**config.mk**
```make
export PLATFORM = asap7
export DESIGN_NAME = div_ctrl
export DESIGN_NICKNAME = d
export VERILOG_FILES = /design/src/rtl/div_pkg.sv /design/src/rtl/div_sign_fix.sv /design/src/rtl/div_ctrl.sv
export SDC_FILE = /design/constraint.sdc
export NUM_CORES = 1
export LEC_CHECK = 0
export BUFFER_PORTS_ARGS = -buffer_cell BUFx2_ASAP7_75t_R
export CAP_MARGIN = 10
export CORE_ASPECT_RATIO = 0.9
export CORE_MARGIN = 1.5
export CORE_UTILIZATION = 45
export CORNER = TC
export DETAILED_ROUTE_END_ITERATION = 10
export GPL_TIMING_DRIVEN = 1
export PLACE_DENSITY = 0.78
export SYNTH_ARGS = -nofsm -noshare
export SYNTH_HDL_FRONTEND = slang
export SYNTH_SLANG_ARGS = --single-unit
```
**constraint.sdc**
```tcl
# times in ps, capacitances in fF
create_clock -name clk -period 585 [get_ports clk]
set_input_delay 117 -clock clk [delete_from_list [all_inputs] [get_ports clk]]
set_output_delay 117 -clock clk [all_outputs]
set_load 1 [all_outputs]
```
**src/rtl/div_pkg.sv**
```systemverilog
// Shared definitions for the divider sequencing front end: operation
// encodings, controller states, default width and the two RISC-V
// special-case bit patterns.
package div_pkg;

  localparam int XLEN_DEF = 32;

  localparam logic [XLEN_DEF-1:0] INT_MIN  = {1'b1, {(XLEN_DEF-1){1'b0}}};
  localparam logic [XLEN_DEF-1:0] ALL_ONES = {XLEN_DEF{1'b1}};

  // funct3[1:0] of the M-extension divide group
  typedef enum logic [1:0] {
    OP_DIV  = 2'b00,
    OP_DIVU = 2'b01,
    OP_REM  = 2'b10,
    OP_REMU = 2'b11
  } div_op_e;

  typedef enum logic [1:0] {
    ST_IDLE = 2'b00,
    ST_WAIT = 2'b01,
    ST_FIN  = 2'b10
  } div_state_e;

  // DIV and REM treat their operands as two's complement
  function automatic logic isSignedOp(input logic [1:0] op);
    return (op == OP_DIV) || (op == OP_REM);
  endfunction

  // REM and REMU return the remainder rather than the quotient
  function automatic logic isRemOp(input logic [1:0] op);
    return (op == OP_REM) || (op == OP_REMU);
  endfunction

endpackage

```
**src/rtl/div_sign_fix.sv**
```systemverilog
// Conditional two's complement on one or more independent lanes. Used to
// strip signs off the operands before the unsigned core and to put the
// sign back on the core's answer.
module div_sign_fix #(
  parameter int W     = 32,
  parameter int LANES = 1
) (
  input  logic [LANES-1:0][W-1:0] value_i,
  input  logic [LANES-1:0]        negate_i,
  output logic [LANES-1:0][W-1:0] value_o
);

  // Each lane is negated only when its flag is set; INT_MIN maps to itself,
  // which is exactly the unsigned magnitude the core expects.
  always_comb begin
    value_o = value_i;
    for (int i = 0; i < LANES; i++) begin
      if (negate_i[i]) begin
        value_o[i] = ~value_i[i] + W'(1);
      end
    end
  end

endmodule

```
**src/rtl/div_ctrl.sv**
```systemverilog
// Sequencing front end for the pipelined unsigned divider core. Accepts one
// DIV/DIVU/REM/REMU request, answers divide-by-zero and signed overflow on
// its own, otherwise hands magnitudes to the core, waits out its latency,
// re-signs the answer and pulses done with the result.
module div_ctrl
  import div_pkg::*;
#(
  parameter int XLEN     = XLEN_DEF,
  parameter int CORE_LAT = 34
) (
  input  logic            clk,
  input  logic            rst,
  input  logic            start,
  input  logic [1:0]      op,
  input  logic [XLEN-1:0] rs1,
  input  logic [XLEN-1:0] rs2,
  input  logic            kill,
  output logic            busy,
  output logic            done,
  output logic [XLEN-1:0] result,
  output logic [XLEN-1:0] core_dividend,
  output logic [XLEN-1:0] core_divisor,
  output logic            core_valid,
  input  logic [XLEN-1:0] core_quot,
  input  logic [XLEN-1:0] core_rem,
  input  logic            core_ready
);

  localparam int CNT_W = $clog2(CORE_LAT + 1);

  div_state_e       state_q, state_d;
  logic [CNT_W-1:0] cnt_q, cnt_d;
  logic             remSel_q, remSel_d;
  logic             negQuot_q, negQuot_d;
  logic             negRem_q, negRem_d;
  logic [XLEN-1:0]  dividend_q, dividend_d;
  logic [XLEN-1:0]  divisor_q, divisor_d;
  logic [XLEN-1:0]  result_q, result_d;

  logic                 accept;
  logic                 signedReq;
  logic                 remReq;
  logic                 divZero;
  logic                 overflow;
  logic [XLEN-1:0]      specialResult;
  logic [1:0][XLEN-1:0] opsRaw;
  logic [1:0][XLEN-1:0] opsMag;
  logic [1:0]           opsNeg;
  logic [0:0][XLEN-1:0] coreSel;
  logic [0:0][XLEN-1:0] coreSigned;
  logic [0:0]           coreNeg;

  assign signedReq = isSignedOp(op);
  assign remReq    = isRemOp(op);
  assign divZero   = (rs2 == '0);
  assign overflow  = signedReq && (rs1 == INT_MIN) && (rs2 == ALL_ONES);

  // A request is only taken between operations, and a flush always wins.
  assign accept = start && !kill && ((state_q == ST_IDLE) || (state_q == ST_FIN));

  // Divide-by-zero takes priority over overflow (rs2 == 0 cannot overflow).
  assign specialResult = divZero ? (remReq ? rs1 : ALL_ONES)
                                 : (remReq ? '0  : INT_MIN);

  // Lane 0 is the dividend, lane 1 the divisor.
  assign opsRaw = {rs2, rs1};
  assign opsNeg = {signedReq && rs2[XLEN-1], signedReq && rs1[XLEN-1]};

  div_sign_fix #(
    .W     (XLEN),
    .LANES (2)
  ) u_opMag (
    .value_i  (opsRaw),
    .negate_i (opsNeg),
    .value_o  (opsMag)
  );

  // Select quotient or remainder first so one negator serves both.
  assign coreSel[0] = remSel_q ? core_rem : core_quot;
  assign coreNeg[0] = remSel_q ? negRem_q : negQuot_q;

  div_sign_fix #(
    .W     (XLEN),
    .LANES (1)
  ) u_resSign (
    .value_i  (coreSel),
    .negate_i (coreNeg),
    .value_o  (coreSigned)
  );

  // Next-state and datapath update: countdown in WAIT, capture from the core,
  // accept of a new request, and flush override last so it dominates.
  always_comb begin
    state_d    = state_q;
    cnt_d      = cnt_q;
    remSel_d   = remSel_q;
    negQuot_d  = negQuot_q;
    negRem_d   = negRem_q;
    dividend_d = dividend_q;
    divisor_d  = divisor_q;
    result_d   = result_q;

    case (state_q)
      ST_WAIT: begin
        if (cnt_q != '0) begin
          cnt_d = cnt_q - CNT_W'(1);
        end else if (core_ready) begin
          result_d = coreSigned[0];
          state_d  = ST_FIN;
        end
      end
      ST_FIN: begin
        state_d = ST_IDLE;
      end
      default: begin
        state_d = state_q;
      end
    endcase

    if (accept) begin
      remSel_d   = remReq;
      negQuot_d  = signedReq && (rs1[XLEN-1] ^ rs2[XLEN-1]);
      negRem_d   = signedReq && rs1[XLEN-1];
      dividend_d = opsMag[0];
      divisor_d  = opsMag[1];
      if (divZero || overflow) begin
        result_d = specialResult;
        state_d  = ST_FIN;
      end else begin
        cnt_d   = CNT_W'(CORE_LAT);
        state_d = ST_WAIT;
      end
    end

    if (kill) begin
      state_d  = ST_IDLE;
      cnt_d    = '0;
      result_d = result_q;
    end
  end

  // Controller state and latency counter.
  always_ff @(posedge clk or posedge rst) begin
    if (rst) begin
      state_q <= ST_IDLE;
      cnt_q   <= '0;
    end else begin
      state_q <= state_d;
      cnt_q   <= cnt_d;
    end
  end

  // Request bookkeeping, core operands and the held result.
  always_ff @(posedge clk or posedge rst) begin
    if (rst) begin
      remSel_q   <= 1'b0;
      negQuot_q  <= 1'b0;
      negRem_q   <= 1'b0;
      dividend_q <= '0;
      divisor_q  <= '0;
      result_q   <= '0;
    end else begin
      remSel_q   <= remSel_d;
      negQuot_q  <= negQuot_d;
      negRem_q   <= negRem_d;
      dividend_q <= dividend_d;
      divisor_q  <= divisor_d;
      result_q   <= result_d;
    end
  end

  assign busy          = (state_q == ST_WAIT);
  assign core_valid    = (state_q == ST_WAIT);
  assign done          = (state_q == ST_FIN);
  assign result        = result_q;
  assign core_dividend = dividend_q;
  assign core_divisor  = divisor_q;

endmodule

```
==> metrics.md, run 1 <==
| Metric | Value |
|---|---|
| Mapped cell area | `128.2 um^2` |
| IO Port Bufs | `233` |
| Fin. max-slew vios | `0` |
| Avg Inst Size Synth | `0.1271 um^2` |
| Crit share post-route | `79.19%` |
| Register area | `between 40 and 50 um^2` |
| RSZ-0062 raised after global routing | `no` |
| Hold crit path type | `reg2reg` |
| Drt drc | `0` |
| Mapped Cells | `1009` |
| Clk sink count | `107` |
| Max_cap viols | `0` |
| Num CTS Buffers | `9` |
| Flop pwr share | `between 30% and 40%` |
| # rows | `58` |
| Net Sw Power | `0.0002876 W` |
| Largest net degree at the start of global routing | `87` |
| Area delta synth->final | `18.42%` |
| Async SR Flop Fraction | `100.0%` |
| Ant diodes | `0` |
| Via/cell ratio | `between 7 and 8` |
| Initial Util | `46.09%` |
| #FFs+latches synth | `107` |
| Initial DRC count | `313` |
| Placed wire-length estimate | `2.740 mm` |
| Area occupied by multi-input gates | `78.25 um^2` |
| Proportion of layout cells with a drive suffix above 1 | `44.98%` |
| Antenna viol nets, final | `0` |
| PwrDens | `roughly 5300 nW/um^2` |
| H-Tree Level Count | `3` |
| Slew @ Worst Pin | `226.5 ps` |
| Crit end category | `flop` |
| Reg-to-reg slack, setup | `around 120 ps` |
| First-pass GRT wire length | `5.034 mm` |
| Yosys warns | `1` |
| Die width | `around 21 um` |
| Status | `finished, final reports clean` |
| Cell internal pwr | `0.0005184 W` |
| Detailed Routing Iterations Pass 1 | `4` |
| Post-synthesis sequential area ratio | `31.63%` |
| # hold bufs at CTS | `0` |
| Pleak | `approximately 110 nW` |
| CTS tree | `done` |
| PostCTS Resize Cnt | `0` |
| Nets | `1449` |
| Die height | `19.01 um` |
| Clk buf depth | `2` |
| Arrival time at the worst endpoint | `just over 500 ps` |
| Endpoints failing setup | `0` |
| Worst slew margin | `29.22%` |
| Fillers | `between 1.5k and 2k` |
| I/O pins | `234` |
| Clock Latency Late Sink | `68 ps` |
| Setup TNS | `0 ps` |
| Worst Path Required | `636 ps` |
| Startpoint Class | `flop` |
| Post CTS Setup Buffer Count | `0` |
| Worst-path clk slew | `28 ps` |
| Dominant synthesized flop cell | `DFFASRHQNx1` |
| Crit-path max FO | `57` |
| Non-Filler Instances | `1432` |
| Fmax | `2159 MHz` |
| GRT overflow | `0` |
| Via count | `around 11k` |
| Peak supply drop | `1.634 mV` |
| Final WL | `3.405 mm` |
| Endpoints failing hold | `0` |
| Gr usage total | `9.980%` |
| Die Area | `395.4 um^2` |
| Vias in the first global route | `slightly above 9k` |
| Sw frac | `35.68%` |
| Worst Skew | `between 5 and 6 ps` |
| Final min period | `463.3 ps` |
| DP Cell Count | `~1.4k` |
| Combinational share of power | `roughly 49%` |
| Core Box Area | `278.2 um^2` |
| Pre-CTS setup slack | `87.33 ps` |
| Fin worst setup slack | `roughly 120 ps` |
| Gpl congestion | `slightly below 0.6` |
| CP Class | `reg2reg` |
| WL/cell | `2.378 um` |
| Synth unique cells | `38` |
| Clk Tree Root Cell | `BUFx4` |
| Clock Power Share | `between 10 and 15%` |
final cells by class:
class	count	share of cell area, %
Clock inverter	1	0.04801
Inverter	115	3.341
Tie cell	107	3.082
Tap cell	116	2.228
Multi-Input combinational cell	728	51.53
Sequential cell	107	26.71
Clock buffer	12	1.008
Timing Repair Buffer	246	12.05
layout by cell type, fill, tap and decap left out, types with 25 or more instances in the layout:
cell / Yosys / final
BUFx2: 54 / 233
OA21x2: 129 / 129
INVx1: 115 / 113
DFFASRHQNx1: 107 / 107
TIEHIx1: 1 / 107
NAND2x1: 96 / 96
AO21x1: 78 / 78
AND2x2: 57 / 57
OR3x1: 47 / 47
XOR2x2: 40 / 40
XNOR2x2: 36 / 36
OR2x2: 30 / 30
AND3x1: 26 / 26
AOI21x1: 25 / 25
cells by family after synthesis:
logic type / after synthesis / synth area share [%]
AOI/OAI and AO/OA: 307 / 26.45
buffers and inverters: 173 / 7.311
DFF: 107 / 31.63
other: 1 / 0.03411
xor gates and xnor gates: 76 / 9.505
and+or+nand+nor: 345 / 25.07
through the flow:
| stage | area (um^2) | hold WS (ps) | power, W | util (%) |
|---|---|---|---|---|
| 5_1_grt | 151.9 | 58.06 | 0.0008343 | 54.58 |
| 3_3_place_gp | 150.2 | 56.95 | 0.0006902 | 54.00 |
| 2_1_floorplan | 132.9 | 55.39 | 0.0005806 | - |
| 4_1_cts | 151.9 | 56.63 | 0.0008079 | 54.58 |
| 6_report | 151.9 | 56.39 | 0.0008061 | 54.58 |
| 3_5_place_dp | 150.2 | 57.88 | 0.0006942 | 54.00 |
cell usage after synthesis (all sizes together) (6+ instances only):
| library cell | count | area (um^2) |
|---|---|---|
| AO221 | 10 | 1.458 |
| NOR3 | 9 | 1.443 |
| OR2 | 30 | 2.624 |
| AND4 | 15 | 1.531 |
| NOR2 | 22 | 1.925 |
| AND5 | 6 | 0.6998 |
| XNOR2 | 36 | 5.774 |
| OR4 | 24 | 2.449 |
| NAND2 | 96 | 8.398 |
| OR5 | 6 | 0.6998 |
| AOI211 | 7 | 1.225 |
| DFFASRHQN | 107 | 40.56 |
| OAI21 | 13 | 1.516 |
| OA211 | 22 | 2.566 |
| XOR2 | 40 | 6.415 |
| AND3 | 27 | 2.377 |
| INV | 115 | 5.030 |
| AND2 | 57 | 4.986 |
| OA21 | 129 | 13.17 |
| AO21 | 78 | 6.823 |
| AOI21 | 25 | 2.916 |
| BUF | 58 | 4.345 |
| OA31 | 7 | 1.531 |
| OR3 | 48 | 4.214 |
state kept, by name, summed over array words and instances (netlist names):
register / count
cnt_q: 6
core_dividend: 32
core_divisor: 32
negQuot_q: 1
negRem_q: 1
remSel_q: 1
result: 32
state_q: 2
per-layer routing:
layer	routed length [um]	global-route usage (%)
M6	0	0
M3	1451	17.51
M2	1293	24.63
M7	0	0
M4	469	3.337
M5	190	3.857
worst max-delay path, stage by stage, from the launching register on:
cell and delay [ps]:
DFFASRHQNx1 72, BUFx6f 38, OR4x1 50, OA31x2 36, OR5x1 39, BUFx3 29
OR4x1 67, OA21x2 36, XOR2x2 34, AO221x1 25
final timing paths:
| path | startpoint | depth (start not counted) | to |
|---|---|---|---|
| max | remSel_q | 9 | result[29] |
| min | core_divisor[14] | 1 | core_divisor[14] |
| max reg2reg | remSel_q | 9 | result[29] |
| min reg2reg | core_divisor[14] | 1 | core_divisor[14] |
| max in group asynchronous | rst | 3 | cnt_q[0] |
| min in group asynchronous | rst | 2 | core_divisor[16] |
power groups by stage:
| stage | Sequential, W | Clock, W | Combinational (W) |
|---|---|---|---|
| after floorplan | 0.000292 | 0 | 0.000288 |
| after global placement | 0.000295 | 0 | 0.000395 |
| after detailed placement | 0.000296 | 0 | 0.000398 |
| after CTS | 0.000290 | 0.000119 | 0.000399 |
| after global routing | 0.000293 | 0.000124 | 0.000418 |
| final | 0.000290 | 0.000118 | 0.000398 |
No activity file was read; power rests on OpenSTA's default activity.
==> run 2, diff against run 1 <==
- ABC_AREA: not set -> 1
- PLACE_DENSITY: 0.78 -> 0.77
- clock period: 585 -> 460 ps (I/O delays scaled with it)
==> metrics.md, run 2 <==
| Metric | Value |
|---|---|
| Peak supply drop | `2.127 mV (was 1.634 mV)` |
| Antenna viol nets, final | `0 (unchanged)` |
| CP Class | `reg2reg (unchanged)` |
| Gr usage total | `9.587% (was 9.980%)` |
| Proportion of layout cells with a drive suffix above 1 | `33.06% (was 44.98%)` |
| Fin worst setup slack | `43.34 ps (was 121.7 ps)` |
| Max_cap viols | `0 (unchanged)` |
| Clk Tree Root Cell | `BUFx4 (unchanged)` |
| Gpl congestion | `0.5683 (was 0.5838)` |
| Pleak | `121.3 nW (was 111.6 nW)` |
| Area delta synth->final | `16.16% (was 18.42%)` |
| Async SR Flop Fraction | `100.0% (unchanged)` |
| Endpoints failing hold | `0 (unchanged)` |
| Area contributors post-synth | `DFFASRHQNx1, NOR2x1, NAND2x1 (was DFFASRHQNx1, OA21x2, NAND2x1)` |
| Pre-CTS setup slack | `55.11 ps (was 87.33 ps)` |
| PwrDens | `7050 nW/um^2 (was 5309 nW/um^2)` |
| Area leader, netlist | `DFFASRHQNx1 (unchanged)` |
| Crit share post-route | `90.58% (was 79.19%)` |
| Crit-path max FO | `65 (was 57)` |
| Worst-path clk slew | `34 ps (was 28 ps)` |
| H-Tree Level Count | `3 (unchanged)` |
| Ant diodes | `0 (unchanged)` |
| Mapped cell area | `146.4 um^2 (was 128.2 um^2)` |
| Initial Util | `46.13% (was 46.09%)` |
| Die height | `20.11 um (was 19.01 um)` |
| Placed Instance Area | `168.3 um^2 (was 150.2 um^2)` |
| Avg Inst Size Synth | `0.1156 um^2 (was 0.1271 um^2)` |
| Yosys warns | `1 (unchanged)` |
| Status | `finished, final reports clean (unchanged)` |
| Fin. max-slew vios | `0 (unchanged)` |
| IO Port Bufs | `233 (unchanged)` |
| Slew @ Worst Pin | `192.5 ps (was 226.5 ps)` |
| Die Area | `442.6 um^2 (was 395.4 um^2)` |
| Setup TNS | `0 ps (unchanged)` |
| Final min period | `416.7 ps (was 463.3 ps)` |
| # rows | `62 (was 58)` |
| Commonest non-fill, non-tap cells in the layout | `BUFx2, NOR2x1, INVx1, NAND2x1, AND2x2 (was BUFx2, OA21x2, INVx1, DFFASRHQNx1, TIEHIx1)` |
| Hold crit path type | `in2reg (was reg2reg)` |
| CTS tree | `done (unchanged)` |
| PostCTS Resize Cnt | `0 (unchanged)` |
| Slowest cell delay on critical path | `82 ps (was 72 ps)` |
| Worst Path Required | `511 ps (was 636 ps)` |
| Finished Cell Area | `170.0 um^2 (was 151.9 um^2)` |
| Top cell by count, worst path | `AOI21x1 (was OR4x1)` |
| Mapped Cells | `1266 (was 1009)` |
| Core Box Area | `317.3 um^2 (was 278.2 um^2)` |
| Drt drc | `0 (unchanged)` |
| Clock Latency Late Sink | `70 ps (was 68 ps)` |
| CP bufs+invs | `1 (was 2)` |
| Commonest non-fill, non-tap cell in the layout | `BUFx2 (unchanged)` |
| RSZ-0062 raised after global routing | `no (unchanged)` |
| Post CTS Setup Buffer Count | `0 (unchanged)` |
| Initial DRC count | `194 (was 313)` |
| I/O pins | `234 (unchanged)` |
| Vias in the first global route | `10.42k (was 9121)` |
| First-pass GRT wire length | `5.468 mm (was 5.034 mm)` |
| Largest net degree at the start of global routing | `87 (unchanged)` |
| Family with the most delay on the worst path | `simple AND/OR/NAND/NOR gates (unchanged)` |
| Num CTS Buffers | `9 (unchanged)` |
| Synth top cells by count | `INVx1, NOR2x1, NAND2x1 (was OA21x2, INVx1, DFFASRHQNx1)` |
| Nets | `1712 (was 1449)` |
| Detailed Routing Iterations Pass 1 | `4 (unchanged)` |
| Top cell type's share of synthesized area | `27.71% (was 31.63%)` |
| Worst slew margin | `39.83% (was 29.22%)` |
| Arrival time at the worst endpoint | `467 ps (was 514 ps)` |
| #FFs+latches synth | `107 (unchanged)` |
| Clk sink count | `107 (unchanged)` |
| Worst Skew | `6.042 ps (was 5.246 ps)` |
| Fmax | `2400 MHz (was 2159 MHz)` |
| Endpoints failing setup | `0 (unchanged)` |
| Synth unique cells | `37 (was 38)` |
| Placed wire-length estimate | `2.911 mm (was 2.740 mm)` |
| Startpoint Class | `flop (unchanged)` |
| WL/cell | `2.083 um (was 2.378 um)` |
| Dominant synthesized flop cell | `DFFASRHQNx1 (unchanged)` |
| Clk buf depth | `2 (unchanged)` |
| # hold bufs at CTS | `0 (unchanged)` |
| Critical-path cell list | `BUFx10 -> OAI21x1 -> NOR2x2 -> NAND2x1 -> NOR2x2 -> AND2x2 -> NOR2x1 -> AOI21x1 -> AOI21x1 -> NAND2x1 -> AOI21x1 (was BUFx6f -> OR4x1 -> OA31x2 -> OR5x1 -> BUFx3 -> OR4x1 -> OA21x2 -> XOR2x2 -> AO221x1)` |
| Post-synthesis sequential area ratio | `27.71% (was 31.63%)` |
| CP max stage cell | `DFFASRHQNx1 (unchanged)` |
| Final WL | `3.553 mm (was 3.405 mm)` |
| Die width | `22.01 um (was 20.79 um)` |
| Crit end category | `flop (unchanged)` |
| GRT overflow | `0 (unchanged)` |
| Via count | `11.35k (was 10.70k)` |
| Via/cell ratio | `6.655 (was 7.473)` |
## run 2: logic make-up after synthesis
| kind of cell | count (synthesis) | synth area share (%) |
|---|---|---|
| AND/OR/NAND/NOR | 511 | 32.32 |
| other | 1 | 0.02988 |
| AO/OA/AOI/OAI | 310 | 22.28 |
| XOR/XNOR | 71 | 7.800 |
| buffers and inverters | 266 | 9.852 |
| flip-flops | 107 | 27.71 |
## run 2: where the power goes
group | switching (W) | total, W | internal [W]
Sequential | 0.0000564 | 0.000397 | 0.000341
Clock | 0.0000976 | 0.000155 | 0.0000574
Combinational | 0.000343 | 0.000647 | 0.000304
Total | 0.000497 | 0.00120 | 0.000702
## run 2: final timing paths
kind / cells past startpoint / slack [ps] / to / startpoint
min in group asynchronous: 2 / 45 / core_divisor[5] / rst
worst max register to register: 11 / 43 / result[12] / remSel_q
max in group asynchronous: 3 / 276 / result[23] / rst
worst min register to register: 1 / 55 / core_divisor[29] / core_divisor[29]
worst min-delay path: 2 / 41 / core_divisor[0] / rs2[0]
worst max-delay path: 11 / 43 / result[12] / remSel_q
## run 2: worst register-to-register path: cells and delay by family (launching register included)
kind | cells | stage delay (ps)
and+or+nand+nor | 6 | 147
AOI/OAI and AO/OA | 4 | 118
DFF | 1 | 82
buffers and inverters | 1 | 49
## run 2: metrics by stage
stage                     utilization [%]  total power [W]  cells  hold slack (ps)
after floorplan                         -        0.0009057   1372            54.77
after CTS                           53.58         0.001208   1706            39.40
after global routing                53.58         0.001251   1706            36.61
final                               53.58         0.001199   1706            41.32
after detailed placement            53.04         0.001055   1690            57.37
after global placement              53.04         0.001048   1690            56.89
## run 2: final cells by class
| class | instances | area (um^2) |
|---|---|---|
| multi-input combinational | 892 | 91.34 |
| tie | 107 | 4.680 |
| sequential | 107 | 40.56 |
| timing repair buffer | 251 | 18.85 |
| clock inverter | 5 | 0.4228 |
| clock buffer | 11 | 1.298 |
| tap | 124 | 3.616 |
| fill | 1798 | 147.3 |
| inverter | 209 | 9.244 |
## run 2: metal layers
layer  vias up  part of all wire [%]  GRT usage [%]  wire [um]
M1        4422                     -              -          -
M4         184                    10          3.096        365
M6           0                     0              0          0
M3         657                    46          17.96       1622
M2        6090                    38          22.37       1334
M5           0                   6.5          3.742        230
M7           -                     0              0          0
==> run 3, diff against run 2 <==
- clock period: 460 -> 450 ps (I/O delays scaled with it)
==> metrics.md, run 3 (synthesized netlist as in run 2, its figures left out) <==
| Metric | Value |
|---|---|
| Fillers | `1800 (was 1798)` |
| Detailed Routing Iterations Pass 1 | `4 (unchanged)` |
| CP Class | `reg2reg (unchanged)` |
| Proportion of layout cells with a drive suffix above 1 | `33.10% (was 33.06%)` |
| Clock Latency Late Sink | `70 ps (about the same)` |
| Endpoints failing hold | `0 (unchanged)` |
| # rows | `62 (unchanged)` |
| Max_cap viols | `0 (unchanged)` |
| Startpoint Class | `flop (unchanged)` |
| Arrival time at the worst endpoint | `452 ps (was 467 ps)` |
| Core Box Area | `317.3 um^2 (unchanged)` |
| Die Area | `442.6 um^2 (unchanged)` |
| Vias in the first global route | `10.68k (was 10.42k)` |
| Non-Filler Instances | `1707 (was 1706)` |
| Die height | `20.11 um (unchanged)` |
| Clk Tree Root Cell | `BUFx4 (unchanged)` |
| DP Cell Count | `1691 (was 1690)` |
| Slowest cell delay on critical path | `92 ps (was 82 ps)` |
| IO Port Bufs | `233 (unchanged)` |
| Worst slew margin | `34.23% (was 39.83%)` |
| Worst-path clk slew | `32 ps (was 34 ps)` |
| Drt drc | `0 (unchanged)` |
| Final min period | `401.3 ps (was 416.7 ps)` |
| Antenna viol nets, final | `0 (unchanged)` |
| Commonest non-fill, non-tap cells in the layout | `BUFx2, NOR2x1, INVx1, NAND2x1, AND2x2 (unchanged)` |
| Commonest non-fill, non-tap cell in the layout | `BUFx2 (unchanged)` |
| M2 Wirelength | `1.334 mm (unchanged)` |
| Register area | `40.56 um^2 (unchanged)` |
| Num CTS Buffers | `9 (unchanged)` |
| H-Tree Level Count | `3 (unchanged)` |
| Nets | `1713 (was 1712)` |
| Gr usage total | `9.580% (was 9.587%)` |
| Area delta synth->final | `16.34% (was 16.16%)` |
| First-pass GRT wire length | `5.478 mm (was 5.468 mm)` |
| Crit-path max FO | `24 (was 65)` |
| Ant diodes | `0 (unchanged)` |
| Final WL | `3.555 mm (was 3.553 mm)` |
| Area occupied by multi-input gates | `91.34 um^2 (unchanged)` |
| RSZ-0062 raised after global routing | `no (unchanged)` |
| GRT overflow | `0 (unchanged)` |
| Via count | `11.43k (was 11.35k)` |
| Largest net degree at the start of global routing | `93 (was 87)` |
| # hold bufs at CTS | `0 (unchanged)` |
| Status | `finished, final reports clean (unchanged)` |
| Peak supply drop | `2.255 mV (was 2.127 mV)` |
| Die width | `22.01 um (unchanged)` |
| Clk sink count | `107 (unchanged)` |
| PwrDens | `7226 nW/um^2 (was 7050 nW/um^2)` |
| Setup TNS | `0 ps (unchanged)` |
| Gpl congestion | `0.5907 (was 0.5683)` |
| Worst Skew | `6.227 ps (was 6.042 ps)` |
| CP max stage cell | `DFFASRHQNx1 (unchanged)` |
| Post CTS Setup Buffer Count | `0 (unchanged)` |
| Fmax | `2492 MHz (was 2400 MHz)` |
| Via/cell ratio | `6.697 (was 6.655)` |
| CTS tree | `done (unchanged)` |
| Hold crit path type | `in2async (was in2reg)` |
| Pleak | `121.9 nW (was 121.3 nW)` |
| Critical-path cell list | `BUFx6f -> OAI21x1 -> NOR2x2 -> NAND2x2 -> NOR2x2 -> NAND2x2 -> NOR2x1 -> AOI21x1 -> AND2x2 -> OAI21x1 -> AOI21x1 (was BUFx10 -> OAI21x1 -> NOR2x2 -> NAND2x1 -> NOR2x2 -> AND2x2 -> NOR2x1 -> AOI21x1 -> AOI21x1 -> NAND2x1 -> AOI21x1)` |
| WL M4 | `369 um (was 365 um)` |
| Fin. max-slew vios | `0 (unchanged)` |
| Crit end category | `flop (unchanged)` |
| Reg-to-reg slack, setup | `49 ps (was 43 ps)` |
| Slew @ Worst Pin | `210.5 ps (was 192.5 ps)` |
| Worst Path Required | `501 ps (was 511 ps)` |
| Initial Util | `46.13% (unchanged)` |
| Endpoints failing setup | `0 (unchanged)` |
| Routed length on M3 | `1.617 mm (was 1.622 mm)` |
| WL/cell | `2.083 um (about the same)` |
| PostCTS Resize Cnt | `0 (unchanged)` |
| Crit share post-route | `89.17% (was 90.58%)` |
| I/O pins | `234 (unchanged)` |
| Initial DRC count | `211 (was 194)` |
| Clk buf depth | `2 (unchanged)` |
| Placed wire-length estimate | `2.883 mm (was 2.911 mm)` |
-- run 3: changes by cell type in the layout (fill, tap and decap cells not counted) --
cell | previous run | this run
INVx5 | 2 | 0
BUFx10 | 2 | 3
BUFx2 | 233 | 234
BUFx8 | 1 | 2
INVx3 | 4 | 3
INVx4 | 0 | 1
-- run 3: layout make-up --
cell class	instances	share of cell area (%)
multi-input cells	892	53.64
flip-flops and latches	107	23.82
repair buffers	252	11.19
inverters	209	5.429
tie cells	107	2.749
well taps	124	2.123
clock buffers	13	0.9076
clock inverters	3	0.1370
-- run 3: critical path: cells and delay by family, from the launching register on --
family	cells	cell delay, ps
simple gates	6	145
flops	1	92
compound gates	4	89
buf+inv	1	44
-- run 3: path summary, 6_finish.rpt --
kind | startpoint | cells after the start | end
max | remSel_q | 11 | result[25]
min | rst | 2 | core_divisor[7]
max reg2reg | remSel_q | 11 | result[25]
min reg2reg | core_dividend[2] | 1 | core_dividend[2]
max in group asynchronous | rst | 3 | result[23]
min in group clk | op[0] | 3 | core_dividend[31]
-- run 3: metal layers --
metal / up-vias / global-route usage [%]
M1: 4426 / -
M2: 6175 / 22.25
M3: 650 / 17.93
M4: 179 / 3.079
M5: 2 / 3.895
M6: 0 / 0
M7: - / 0
-- run 3: report_power, final --
group	switching (W)	total (W)	internal, W
sequential	0.0000579	0.000406	0.000348
combinational	0.000351	0.000662	0.000311
clock	0.0000974	0.000163	0.0000655
total	0.000506	0.00123	0.000725
-- run 3: per-stage QoR --
stage          util (%)  instance area, um^2  hold slack, ps  worst slack (ps)  total power (W)
2_1_floorplan         -                151.0           54.77             74.87        0.0009259
3_3_place_gp      53.11                168.5           56.69             40.10         0.001071
3_5_place_dp      53.11                168.5           56.68             34.56         0.001077
4_1_cts           53.67                170.3           41.57             51.87         0.001238
5_1_grt           53.67                170.3           38.92             34.19         0.001282
6_report          53.67                170.3           41.58             48.75         0.001231
